`src/rtl/uart_tx_mmio_if.sv`:
```
// CPU-side MMIO bus for the UART transmitter: word address, write data/strobe,
// read data and the two address-decode qualifiers.
interface uart_tx_mmio_if;
  logic [29:0] address;
  logic [31:0] memory_out;
  logic        write_enable;
  logic [31:0] memory_in;
  logic        read_capable;
  logic        write_capable;

  modport master (
    output address, memory_out, write_enable,
    input  memory_in, read_capable, write_capable
  );

  modport slave (
    input  address, memory_out, write_enable,
    output memory_in, read_capable, write_capable
  );
endinterface

```
`src/rtl/uart_tx_mmio.sv`:
```
// Memory-mapped UART transmitter: TXDATA at BASE pushes into a small FIFO,
// STATUS at BASE+1. Define UART_TX_PARITY_EN to add an even-parity bit per frame.
module uart_tx_mmio #(
  parameter logic [29:0] BASE         = 30'h3FFFFFC0,
  parameter int          CLKS_PER_BIT = 4,
  parameter int          FIFO_DEPTH   = 4
) (
  input  logic           clk,
  input  logic           rst,
  uart_tx_mmio_if.slave  bus,
  output logic           tx
);
  localparam int          LW        = $clog2(FIFO_DEPTH);
  localparam logic [29:0] STAT_ADDR = BASE + 30'd1;
  localparam logic [15:0] BAUD_LAST = 16'(CLKS_PER_BIT - 1);
  localparam logic [LW:0] FULL_LVL  = FIFO_DEPTH[LW:0];
  localparam logic [LW:0] PTR_ONE   = 1;

  typedef enum logic [2:0] {
    IDLE,
    START,
    DATA,
`ifdef UART_TX_PARITY_EN
    PARITY,
`endif
    STOP
  } state_t;

  state_t      state, state_nxt;
  logic [7:0]  mem [FIFO_DEPTH];
  logic [LW:0] wr_ptr, rd_ptr, level;
  logic        full, empty, overflow, busy;
  logic        wr_data_hit, wr_stat_hit, push, pop;
  logic [15:0] baud_cnt;
  logic        baud_done;
  logic [2:0]  bit_cnt;
  logic [7:0]  shreg;
  logic        tx_nxt;
  logic [31:0] status;
  logic        unused_wdata;
`ifdef UART_TX_PARITY_EN
  logic        par;
`endif

  assign unused_wdata = ^bus.memory_out[31:8];

  // Pointers carry one extra bit so full and empty stay distinct.
  assign level     = wr_ptr - rd_ptr;
  assign full      = (level == FULL_LVL);
  assign empty     = (level == '0);
  assign baud_done = (baud_cnt == BAUD_LAST);
  assign busy      = (state != IDLE);

  assign wr_data_hit = bus.write_enable && (bus.address == BASE);
  assign wr_stat_hit = bus.write_enable && (bus.address == STAT_ADDR);
  // A pop on the same edge frees a slot, so a write to a full FIFO still lands.
  assign push        = wr_data_hit && (!full || pop);

  assign status = 32'({overflow, busy, full, empty, level[LW-1:0]});

  always_comb begin
    bus.read_capable  = 1'b0;
    bus.write_capable = 1'b0;
    bus.memory_in     = '0;
    if (bus.address == BASE) begin
      bus.read_capable  = 1'b1;
      bus.write_capable = 1'b1;
    end else if (bus.address == STAT_ADDR) begin
      bus.read_capable  = 1'b1;
      bus.memory_in     = status;
    end
  end

  always_ff @(posedge clk) begin
    if (push) mem[wr_ptr[LW-1:0]] <= bus.memory_out[7:0];
  end

  always_ff @(posedge clk or negedge rst) begin
    if (!rst) state <= IDLE;
    else      state <= state_nxt;
  end

  always_comb begin
    state_nxt = state;
    case (state)
      IDLE:  if (!empty) state_nxt = START;
      START: if (baud_done) state_nxt = DATA;
      DATA:  if (baud_done && bit_cnt == 3'd7) begin
`ifdef UART_TX_PARITY_EN
        state_nxt = PARITY;
`else
        state_nxt = STOP;
`endif
      end
`ifdef UART_TX_PARITY_EN
      PARITY: if (baud_done) state_nxt = STOP;
`endif
      STOP:  if (baud_done) state_nxt = empty ? IDLE : START;
      default: state_nxt = IDLE;
    endcase
  end

  // tx is registered from the state's line level, so it trails the FSM by one clock.
  always_comb begin
    tx_nxt = 1'b1;
    pop    = 1'b0;
    case (state)
      IDLE:   pop    = !empty;
      START:  tx_nxt = 1'b0;
      DATA:   tx_nxt = shreg[0];
`ifdef UART_TX_PARITY_EN
      PARITY: tx_nxt = par;
`endif
      STOP:   pop    = baud_done && !empty;
      default: ;
    endcase
  end

  always_ff @(posedge clk or negedge rst) begin
    if (!rst) begin
      tx       <= 1'b1;
      wr_ptr   <= '0;
      rd_ptr   <= '0;
      overflow <= 1'b0;
      baud_cnt <= '0;
      bit_cnt  <= '0;
      shreg    <= '0;
`ifdef UART_TX_PARITY_EN
      par      <= 1'b0;
`endif
    end else begin
      tx <= tx_nxt;
      if (push) wr_ptr <= wr_ptr + PTR_ONE;
      if (wr_stat_hit)                      overflow <= 1'b0;
      else if (wr_data_hit && full && !pop) overflow <= 1'b1;

      if (pop) begin
        shreg  <= mem[rd_ptr[LW-1:0]];
        rd_ptr <= rd_ptr + PTR_ONE;
`ifdef UART_TX_PARITY_EN
        par    <= ^mem[rd_ptr[LW-1:0]];
`endif
      end else if (state == DATA && baud_done) begin
        shreg <= shreg >> 1;
      end

      if (state == IDLE || baud_done) baud_cnt <= '0;
      else                            baud_cnt <= baud_cnt + 16'd1;

      if (state != DATA)  bit_cnt <= '0;
      else if (baud_done) bit_cnt <= bit_cnt + 3'd1;
    end
  end
endmodule

```
`src/flat_wrapper.sv`:
```
// flat-port wrapper written by rule: the top's interface ports become plain ports
module uart_tx_mmio_flat 
#(
  parameter logic [29:0] BASE         = 30'h3FFFFFC0,
  parameter int          CLKS_PER_BIT = 4,
  parameter int          FIFO_DEPTH   = 4
)
  (clk, rst, tx, bus_address, bus_memory_out, bus_write_enable, bus_memory_in, bus_read_capable, bus_write_capable);
  uart_tx_mmio_if bus_i ();
  input  logic clk;
  input  logic rst;
  output logic tx;
  input wire logic [$bits(bus_i.address)-1:0] bus_address;
  input wire logic [$bits(bus_i.memory_out)-1:0] bus_memory_out;
  input wire logic [$bits(bus_i.write_enable)-1:0] bus_write_enable;
  output wire logic [$bits(bus_i.memory_in)-1:0] bus_memory_in;
  output wire logic [$bits(bus_i.read_capable)-1:0] bus_read_capable;
  output wire logic [$bits(bus_i.write_capable)-1:0] bus_write_capable;
  assign bus_i.address = bus_address;
  assign bus_i.memory_out = bus_memory_out;
  assign bus_i.write_enable = bus_write_enable;
  assign bus_memory_in = bus_i.memory_in;
  assign bus_read_capable = bus_i.read_capable;
  assign bus_write_capable = bus_i.write_capable;
  uart_tx_mmio #(.BASE(BASE), .CLKS_PER_BIT(CLKS_PER_BIT), .FIFO_DEPTH(FIFO_DEPTH)) u_core (.clk(clk), .rst(rst), .bus(bus_i), .tx(tx));
endmodule
```
`config.mk`:
```
export PLATFORM = asap7
export DESIGN_NAME = uart_tx_mmio_flat
export DESIGN_NICKNAME = d
export VERILOG_FILES = /design/src/rtl/uart_tx_mmio_if.sv /design/src/rtl/uart_tx_mmio.sv /design/src/flat_wrapper.sv
export SDC_FILE = /design/constraint.sdc
export NUM_CORES = 1
export LEC_CHECK = 0
export ABC_AREA = 1
export BUFFER_PORTS_ARGS = -buffer_cell BUFx4_ASAP7_75t_R
export CORE_MARGIN = 2
export CORE_UTILIZATION = 27
export CORNER = WC
export CTS_CLUSTER_DIAMETER = 15
export DETAILED_ROUTE_END_ITERATION = 7
export PLACE_DENSITY = 0.51
export SYNTH_ARGS = -nofsm -noshare
export SYNTH_HDL_FRONTEND = slang
export SYNTH_SLANG_ARGS = --single-unit
```
`constraint.sdc`:
```
# times in ps, capacitances in fF
create_clock -name clk -period 1335 [get_ports clk]
set_clock_uncertainty 10 [all_clocks]
set_input_delay 400.5 -clock clk [delete_from_list [all_inputs] [get_ports clk]]
set_output_delay 400.5 -clock clk [all_outputs]
set_load 1 [all_outputs]
```
Word-level counts from Yosys, hierarchy flattened

Memory sizes are Yosys's and may differ from the RTL's.
Index checks and enable logic that the tools add are counted.

Register bits after elaboration: 38
Output and inout port bits: 35
Bits of input ports: 65
Word-level logic and storage cells: 69
Memories: 1
RAM bits: 32

Add/sub/neg operators: 5
Equality and inequality tests: 13
Reduce and logical (&&, ||, !) cells: 20
Multiplexer cells: 22

Memory list:

| name       | words | bits a word | read ports | clocked after Yosys merged registers in | wr ports | RTL line           | RTL |
|---|---|---|---|---|---|---|---|
| u_core.mem | 4     | 8           | 1          | 0                                       | 1        | uart_tx_mmio.sv:30 | `logic [7:0] mem [FIFO_DEPTH];` |

Operator list:

| cell                    | number |
|---|---|
| $eq A30 B30 Y1 const B  | 2 |
| $mux W3                 | 6 |
| $add A16 B1 Y16 const B | 1 |
| $eq A16 B2 Y1 const B   | 1 |
| $mux W16                | 1 |
| $mux W8                 | 2 |
| $mux W6                 | 2 |
| $pmux W3 S4             | 1 |
| $add A3 B1 Y3 const B   | 3 |
| $logic_and A1 B1 Y1     | 8 |
| $mux W1                 | 8 |
| $eq A3 B2 Y1 const B    | 2 |
| $eq A3 B3 Y1 const B    | 2 |
| $logic_not A3 Y1        | 2 |
| $ne A2 B1 Y1 const B    | 3 |
| $reduce_bool A2 Y1      | 3 |
| $pmux W1 S2             | 2 |
| $reduce_and A4 Y1       | 1 |
| $eq A3 B1 Y1 const B    | 1 |
| $logic_not A1 Y1        | 3 |
| $ne A3 B2 Y1 const B    | 1 |
| $reduce_bool A3 Y1      | 1 |
| $sub A3 B3 Y3           | 1 |
| $logic_or A1 B1 Y1      | 2 |
| $ne A2 B2 Y1 const B    | 1 |

Depth between registers and ports, before layout

Gate-level depths: netlist (run 1).

Depth in word-level cells: 9
Gate-level depth with buffers: 13
Gate-level depth less buffers: 11

Least setup slack after synthesis (run 1)

Ideal clock, no wire load.

Path kind: input to output
From: input bus_address[1]
To: output bus_memory_in[0]
Buffers on the path: 0
Arrival: 612.1 ps
Stages on the path: 6
Data required time: 924.5 ps
Path slack: 312.4 ps
Path through: NOR3x1 > NAND2x1 > OR4x1 > NOR2x1 > NAND3x1 > NOR2x1

Longest elaborated chain between the ends: 3
Elaborated cells between the ends (all ways): 4
Classes of those cells: eq/ne: 2; mux: 2

RTL lines:

| item            | RTL line           | RTL |
|---|---|---|
| start, declared | flat_wrapper.sv:13 | `input wire logic [$bits(bus_i.address)-1:0] bus_address;` |
| $eq A30 B30 Y1  | uart_tx_mmio.sv:68 | `end else if (bus.address == STAT_ADDR) begin` |
| $mux W6         | uart_tx_mmio.sv:68 |  |
| $mux W6 (*)     | uart_tx_mmio.sv:65 | `if (bus.address == BASE) begin` |
| end, declared   | flat_wrapper.sv:16 | `output wire logic [$bits(bus_i.memory_in)-1:0] bus_memory_in;` |

Every way passes the cells marked *; elsewhere a longest branch is shown, timed or not.

Final worst setup path (run 1)

From: input bus_address[7]
To: output bus_memory_in[1]

The elaborated chain is that of the path after synthesis.

==> impl_metrics.ini, run 1 <==
[floorplanning]
io_pins = 100
coreArea_sq_um = 249
rows = 58
start_util_pct = 27.7
dieArea_sq_um = 399
die_h_microns = 20.0
die_w_microns = 20.0

[timing]
drv_slew = 0
hold_slack_ps = 74.1
grt_setup_unrepaired = false
tns_ps = 0
timing.fmax_mhz = 896
finalHoldViolCount = 0
setup_viol = 0
post-route-min-period_ps = 1116
worstMarginPinSlew_ps = 209
slew_headroom_pct = 34.7
fin_crit_sh_pct = 83.6

[power_and_ir_drop]
power_leakage_nw = 906
p_per_area_nw_per_um2 = 1110
vdd_drop_max_mv = 0.565

[cells_and_area]
seqCellArea_sq_um = 23.4
synthToLayoutAreaGrowth_pct = 13.1
multiInputGateArea_sq_um = 37.2
final_cell_mix = INVx1, BUFx4, NAND2x1, NOR2x1, OAI21x1
fin_nets = 666
num-fill-cells = 1188
drive_gt1_share_pct = 23.5
diodes = 0
final_common_cell = INVx1

[clock_network]
cts_buffers = 9
cts_max_level = 3
cts_setup_buffers = 0
clk_pin_slew_worst_paths_ps = 35
clock-root-buffer = BUFx4
clock_latency_ps = 96
cts_tree = built
post_cts_resized = 0
ctsLongestPathBuffers = 2
hold_buffers = 0
numClockSinks = 69

[drt]
antenna_left = 0
drc = 0
routed_wl_mm = 1.29
initialDrtViolationCount = 84
post_drt_via_cell_ratio = 5.87
wl_per_cell_microns = 1.78
vias = 4235
dr.pass1.iters = 5

[run_status]
status = finished, final reports clean

[grt]
grt_overflow = 0
grt_max_degree = 38
grt_usage_pct = 3.97
grt_first_pass_wirelength_mm = 2.08
grt_pass1_vias = 4140

[worst_setup_path]
required_ps = 925
crit_fanout = 6
path_class = primary input to primary output
critPathLaunchType = primary input
worst_setup_path_end_kind = primary output
ff2ff_setup_slack_ps = 526
arrival_ps = 706

[yosys]
synth_cells = 525
synth.distinct_cells = 38
synth_seq_area_share_pct = 33.9
syn-cell-area_sq_um = 69.0
yosys_warnings = 1
async_flop_share_pct = 53.6
synth_seq_cells = 69
syn_avg_cell_area_sq_um = 0.131
ys.flop_type = DFFASRHQNx1

[place]
post-dp-hpwl_mm = 1.03
io_buffers = 49
gp_congestion = 0.532

[run]
drv_cap = 0

[min_path]
hold_class = flip-flop to flip-flop
metrics by stage:
| stage | util [%] | setup slack [ps] | power, mW | instances | cell area (sq um) |
|---|---|---|---|---|---|
| floorplan | - | 312 | 0.0428 | 586 | 71.6 |
| global placement | 30.3 | 216 | 0.0448 | 705 | 75.6 |
| detailed placement | 30.3 | 214 | 0.0449 | 705 | 75.6 |
| CTS | 31.3 | 213 | 0.0875 | 721 | 78.0 |
| global route | 31.3 | 201 | 0.0893 | 721 | 78.0 |
| finish | 31.3 | 219 | 0.0867 | 721 | 78.0 |
final cells by class:
type,count,area share [%]
clock buffer,12,2.45
clock inverter,4,0.747
inverter,78,4.61
multi-input combinational,327,47.7
sequential,69,29.9
tap,116,4.33
tie,63,3.53
timing repair buffer,52,6.69
state kept, by name, summed over array words and instances (netlist names):
register and flops:
u_core.mem 32, u_core.baud_cnt 16, u_core.shreg 8, u_core.bit_cnt 3, u_core.rd_ptr 3, u_core.wr_ptr 3, u_core.state 2, u_core.overflow 1
u_core.tx 1
critical path: stages:
cell	delay, ps
BUFx4	34
AND2x2	35
NAND2x1	32
OR4x1	36
NOR2x1	25
NAND3x1	63
NOR2x1	31
BUFx4	48
where the power goes:
group | internal (mW) | total [mW] | leakage (nW) | switching, mW
registers | 0.0370 | 0.0372 | 153 | 0.0000000366
clock network | 0.0237 | 0.0432 | 42.7 | 0.0195
logic | 0.00246 | 0.00629 | 710 | 0.00312
metal layers:
metal  part of all wire, %  routed length, microns  GRT usage [%]  up-vias
M1                       -                       -              -     1707
M4                     4.9                      63           1.33       74
M3                      49                     634           8.11      146
M7                       0                       0              0        -
M6                       0                       0              0        0
M5                     7.5                      97           1.91        0
M2                      38                     490           8.00     2308
synth_stat cells (3+ instances only):
library cell  instances  area [sq um]
AND2x2               14          1.22
AND3x1               17          1.49
AND4x1                3         0.306
AO21x1               16          1.40
AO221x1               5         0.729
AOI21x1              11          1.28
BUFx12f               4          1.05
BUFx2                40          2.92
BUFx6f                3         0.437
DFFASRHQNx1          37          14.0
DFFHQNx1             32          9.33
INVx1                68          2.97
INVx2                 8         0.467
NAND2x1              56          4.90
NAND2x2              29          4.23
NAND3x1              38          6.09
NOR2x1               52          4.55
NOR2x2                7          1.02
NOR3x1                6         0.962
OA21x2                6         0.612
OAI21x1              49          5.72
OR3x1                 3         0.262
XOR2x2                6         0.962
cells by family after synthesis:
group	count (synthesis)	share of synthesized area (%)
xor gates and xnor gates	9	2.13
buffers and inverters	127	12.0
AOI/OAI and AO/OA	90	14.7
and+or+nand+nor	227	36.9
DFF	69	33.9
adders and majority gates	1	0.296
other	2	0.127
final timing paths:
path	start	depth (start not counted)	to
worst max register to register	u_core.rd_ptr[0]$_DFFE_PN0P_	12	u_core.mem[3][5]$_DFFE_PP_
min in group asynchronous	rst	1	u_core.baud_cnt[15]$_DFF_PN0_
worst min register to register	u_core.shreg[2]$_DFFE_PN0P_	1	u_core.shreg[2]$_DFFE_PN0P_
worst min-delay path	u_core.shreg[2]$_DFFE_PN0P_	1	u_core.shreg[2]$_DFFE_PN0P_
worst max-delay path	bus_address[7]	8	bus_memory_in[1]
max in group asynchronous	rst	1	u_core.tx$_DFF_PN1_
Note: power is estimated with default switching activity, not from simulation.
==> run 2: changes to the inputs <==
==> constraint.sdc (replaced) <==
# times in ps, capacitances in fF
create_clock -name clk -period 1154 [get_ports clk]
set_clock_uncertainty 10 [all_clocks]
set_input_delay 346.2 -clock clk [delete_from_list [all_inputs] [get_ports clk]]
set_output_delay 346.2 -clock clk [all_outputs]
set_load 1 [all_outputs]
==> impl_metrics.ini, run 2 (synthesis results as in run 1) <==
[worst_setup_path]
critPathTopFamily = simple AND/OR/NAND/NOR gates
timing.critical_path.buf_inv = 2
crit_path_top_delay_cell = NAND3x1
required_ps = 798
worst_setup_path_end_kind = primary output
path_class = primary input to primary output
critPathLaunchType = primary input
crit_chain = BUFx4 > AND2x2 > NAND2x1 > OR4x1 > NOR2x1 > NAND3x1 > NOR2x1 > BUFx4
arrival_ps = 655
critPathMaxStageDelay_ps = 64
crit_fanout = 6

[floorplanning]
rows = 58
start_util_pct = 27.7
dieArea_sq_um = 399
die_h_microns = 20.0
die_w_microns = 20.0
coreArea_sq_um = 249
io_pins = 100

[place]
io_buffers = 49
post-dp-hpwl_mm = 1.02
pre_cts_ws_ps = 141
gp_congestion = 0.529

[cells_and_area]
multiInputGateArea_sq_um = 37.2
drive_gt1_share_pct = 23.5
synthToLayoutAreaGrowth_pct = 13.1
fin_nets = 666
num-fill-cells = 1173
largest_reg_flops = 32
seqCellArea_sq_um = 23.4
final_cell_mix = INVx1, BUFx4, NAND2x1, NOR2x1, OAI21x1
diodes = 0
final_common_cell = INVx1

[power_and_ir_drop]
p_per_area_nw_per_um2 = 1280
share_comb_of_total_power_pct = 7.2
p_seq_share_pct = 43.1
power.switching_uw = 25.8
power_uw = 99.8
vdd_drop_max_mv = 0.562
sw_frac_of_total_pct = 25.9
clockPowerShare_pct = 49.7
power_leakage_nw = 906
intPower_uw = 73.1

[drt]
drt-m2-wl_microns = 494
routed_wl_mm = 1.28
vias = 4200
wl_m4_microns = 54
m3WireLength_microns = 651
wl_per_cell_microns = 1.78
drc = 0
post_drt_via_cell_ratio = 5.83
initialDrtViolationCount = 76
dr.pass1.iters = 2
antenna_left = 0

[clock_network]
post_cts_resized = 0
cts_buffers = 9
clk_pin_slew_worst_paths_ps = 35
cts_tree = built
numClockSinks = 69
clock_latency_ps = 96
clock-root-buffer = BUFx4
ctsLongestPathBuffers = 2
cts_max_level = 3
cts_setup_buffers = 0
hold_buffers = 0

[timing]
slew_headroom_pct = 29.6
worstMarginPinSlew_ps = 225
setup_ws_ps = 143
finalHoldViolCount = 0
drv_slew = 0
post-route-min-period_ps = 1011
timing.fmax_mhz = 989
grt_setup_unrepaired = false
setup_viol = 0
tns_ps = 0
fin_crit_sh_pct = 87.6

[grt]
grt_pass1_vias = 4107
grt_usage_pct = 3.99
grt_first_pass_wirelength_mm = 2.09
grt_max_degree = 38
grt_overflow = 0

[min_path]
hold_class = flip-flop to flip-flop

[run]
drv_cap = 0

[run_status]
status = finished, final reports clean
==> run 2: cell counts in the layout (fill, tap and decap cells not counted) <==
No cell type changed its count.
==> run 2: final timing paths <==
check / from / endpoint / slack [ps] / cells after the start
min in group asynchronous: rst / u_core.baud_cnt[14]$_DFF_PN0_ / 264 / 1
max in group asynchronous: rst / u_core.tx$_DFF_PN1_ / 792 / 1
min reg2reg: u_core.shreg[0]$_DFFE_PN0P_ / u_core.shreg[0]$_DFFE_PN0P_ / 72 / 1
max: bus_address[7] / bus_memory_in[2] / 143 / 8
min: u_core.shreg[0]$_DFFE_PN0P_ / u_core.shreg[0]$_DFFE_PN0P_ / 72 / 1
max reg2reg: u_core.wr_ptr[1]$_DFFE_PN0P_ / u_core.mem[3][6]$_DFFE_PP_ / 402 / 10
==> run 2: cell type report <==
cell class / instances / area share, %
Sequential cell: 69 / 29.9
Inverter: 78 / 4.61
Clock inverter: 4 / 0.747
Clock buffer: 12 / 2.45
Tie cell: 63 / 3.53
Tap cell: 116 / 4.33
Multi-Input combinational cell: 327 / 47.7
Timing Repair Buffer: 52 / 6.69
==> run 2: metal layers <==
metal	global-route usage (%)	part of all wire [%]	vias up
M1	-	-	1708
M2	8.17	39	2286
M3	8.20	51	134
M4	1.43	4.2	72
M5	1.60	6.2	0
M6	0	0	0
M7	0	0	-
==> run 2: stage by stage <==
stage	util, %	cells	hold WS (ps)	cell area (sq um)
2_1_floorplan	-	586	68.9	71.6
3_3_place_gp	30.3	705	73.0	75.6
3_5_place_dp	30.3	705	74.8	75.6
4_1_cts	31.3	721	74.2	78.0
5_1_grt	31.3	721	76.5	78.0
6_report	31.3	721	72.4	78.0
==> run 2: power groups by stage <==
stage	Clock (mW)	Combinational (mW)	Sequential (mW)
global placement	0	0.00707	0.0447
global route	0.0521	0.00767	0.0430
floorplan	0	0.00472	0.0447
CTS	0.0508	0.00712	0.0430
finish	0.0496	0.00718	0.0430
detailed placement	0	0.00712	0.0447
==> run 3: changes to the inputs <==
--- a/config.mk
+++ b/config.mk
@@ -5,14 +5,13 @@
 export SDC_FILE = /design/constraint.sdc
 export NUM_CORES = 1
 export LEC_CHECK = 0
-export ABC_AREA = 1
 export BUFFER_PORTS_ARGS = -buffer_cell BUFx4_ASAP7_75t_R
 export CORE_MARGIN = 2
 export CORE_UTILIZATION = 27
 export CORNER = WC
 export CTS_CLUSTER_DIAMETER = 15
 export DETAILED_ROUTE_END_ITERATION = 7
-export PLACE_DENSITY = 0.51
+export PLACE_DENSITY = 0.52
 export SYNTH_ARGS = -nofsm -noshare
 export SYNTH_HDL_FRONTEND = slang
 export SYNTH_SLANG_ARGS = --single-unit
==> impl_metrics.ini, run 3 <==
[run_status]
status = finished, final reports clean

[clock_network]
cts_tree = built
clk_pin_slew_worst_paths_ps = 38
clock-root-buffer = BUFx4
hold_buffers = 0
numClockSinks = 69
cts_setup_buffers = 0
cts_max_level = 3
post_cts_resized = 0
cts_buffers = 9
clock_latency_ps = 94
ctsLongestPathBuffers = 2

[cells_and_area]
drive_gt1_share_pct = 33.3
largest_reg_flops = 32
final_cell_mix = BUFx4, OA211x2, INVx1, AOI21x1
postLayoutCoreUtil_pct = 32.5
synthToLayoutAreaGrowth_pct = 16.8
final_common_cell = BUFx4
post-route-cell-area_sq_um = 67.8
diodes = 0
fin_nets = 574

[worst_setup_path]
path_class = primary input to primary output
crit_fanout = 8
cp-startpoint = bus_address[19]
ff2ff_setup_slack_ps = 361
arrival_ps = 689
required_ps = 798
crit_chain = BUFx4 > AND4x1 > AND5x1 > AND4x1 > AND4x1 > AND3x1 > BUFx4
critPathMaxStageDelay_ps = 75
r2r_cells = 9
path_common_cell = AND4x1
critPathLaunchType = primary input
worst_setup_path_end_kind = primary output
r2r_end = u_core.wr_ptr[2]$_DFFE_PN0P_
reg2reg_from = u_core.rd_ptr[0]$_DFFE_PN0P_
crit_path_top_delay_cell = AND4x1
cp-endpoint = bus_memory_in[3]

[yosys]
yosys_warnings = 1
yosysTopAreaCellShare_pct = 24.2
synth.distinct_cells = 36
synth_cells = 432
syn-cell-area_sq_um = 58.0
synth_seq_cells = 69
syn_avg_cell_area_sq_um = 0.134
synth_top_cell_by_area = DFFASRHQNx1
async_flop_share_pct = 53.6
synth.most_common_cell = OA211x2
ys.flop_type = DFFASRHQNx1
synth_common_cells = OA211x2, BUFx2, INVx1, AOI21x1, DFFASRHQNx1
synth_area_leaders = DFFASRHQNx1, DFFHQNx1, OA211x2, AOI21x1, BUFx2
synth_seq_area_share_pct = 40.2

[grt]
grt_pass1_vias = 3944
grt_usage_pct = 4.47
grt_overflow = 0
grt_max_degree = 45
grt_first_pass_wirelength_mm = 2.02

[drt]
m3WireLength_microns = 627
routed_wl_mm = 1.29
drc = 0
highest_layer = M5
initialDrtViolationCount = 77
vias = 4162
drt-m2-wl_microns = 511
wl_per_cell_microns = 2.08
post_drt_via_cell_ratio = 6.72
wl_m4_microns = 78
antenna_left = 0
dr.pass1.iters = 4

[place]
pre_cts_ws_ps = 109
io_buffers = 49
post-dp-hpwl_microns = 944
postPlaceCellArea_sq_um = 65.5
gp_congestion = 0.528

[power_and_ir_drop]
power.switching_uw = 24.7
intPower_uw = 76.7
sw_frac_of_total_pct = 24.1
clockPowerShare_pct = 49.4
vdd_drop_max_mv = 0.536
p_seq_share_pct = 44.1
power_leakage_nw = 842
share_comb_of_total_power_pct = 6.5
p_per_area_nw_per_um2 = 1510
power_uw = 102

[floorplanning]
start_util_pct = 27.8
coreArea_sq_um = 209
die_h_microns = 18.7
die_w_microns = 18.7
io_pins = 100
rows = 53
dieArea_sq_um = 348

[timing]
fin_crit_sh_pct = 90.5
timing.fmax_mhz = 957
finalHoldViolCount = 0
setup_viol = 0
post-route-min-period_ps = 1045
grt_setup_unrepaired = false
worstMarginPinSlew_ps = 228
tns_ps = 0
drv_slew = 0
slew_headroom_pct = 28.9
setup_ws_ps = 109

[run]
drv_cap = 0

[min_path]
hold_class = flip-flop to flip-flop
## run 3: changes by cell type after synthesis, moves of 21 or more
cell     delta
OAI21x1    -40
NOR2x1     -49
INVx1      -24
NAND2x1    -24
NAND3x1    -37
AOI21x1    +28
OA211x2    +52
NAND2x2    -29
AND4x1     +21
## run 3: area by class of cell
type,instances,area (sq um)
fill,989,141
multi-input combinational,269,29.1
sequential,69,23.4
timing repair buffer,52,5.22
tap,106,3.09
tie,63,2.76
clock buffer,14,2.14
inverter,44,1.92
clock inverter,2,0.190
## run 3: kinds of logic after synthesis
family	share of synthesized area [%]
fa+ha+maj	0.352
simple gates	21.6
flops	40.2
buf+inv	9.44
compound gates	24.1
xor+xnor	4.14
other cells	0.151
## run 3: critical path, delay by kind of cell
family / cells / cell delay, ps
buffers and inverters: 2 / 64
AND/OR/NAND/NOR: 5 / 277
## run 3: per-layer routing
metal	vias to the layer above	GRT usage (%)
M1	1601	-
M2	2330	9.71
M3	164	8.77
M4	67	1.92
M5	0	1.46
M6	0	0
M7	-	0
## run 3: power groups by stage
stage / Sequential [mW] / Clock, mW / Combinational (mW)
5_1_grt: 0.0450 / 0.0529 / 0.00708
3_5_place_dp: 0.0467 / 0 / 0.00651
6_report: 0.0451 / 0.0505 / 0.00663
4_1_cts: 0.0451 / 0.0510 / 0.00652
3_3_place_gp: 0.0467 / 0 / 0.00646
2_1_floorplan: 0.0467 / 0 / 0.00379
## run 3: metrics by stage
| step | instances | hold slack, ps |
|---|---|---|
| floorplan | 493 | 63.6 |
| global placement | 603 | 65.7 |
| detailed placement | 603 | 66.6 |
| CTS | 619 | 66.6 |
| global route | 619 | 69.0 |
| finish | 619 | 66.7 |
## run 3: worst min path at each step
stage | startpoint | to | slack (ps) | depth (start not counted)
after CTS | u_core.mem[2][7]$_DFFE_PP_ | u_core.mem[2][7]$_DFFE_PP_ | 67 | 1
after detailed placement | u_core.mem[2][7]$_DFFE_PP_ | u_core.mem[2][7]$_DFFE_PP_ | 67 | 1
after global routing | u_core.mem[3][7]$_DFFE_PP_ | u_core.mem[3][7]$_DFFE_PP_ | 69 | 1
final | u_core.mem[2][7]$_DFFE_PP_ | u_core.mem[2][7]$_DFFE_PP_ | 67 | 1
after floorplan | u_core.mem[2][5]$_DFFE_PP_ | u_core.mem[2][5]$_DFFE_PP_ | 64 | 1
after global placement | u_core.mem[2][5]$_DFFE_PP_ | u_core.mem[2][5]$_DFFE_PP_ | 66 | 1
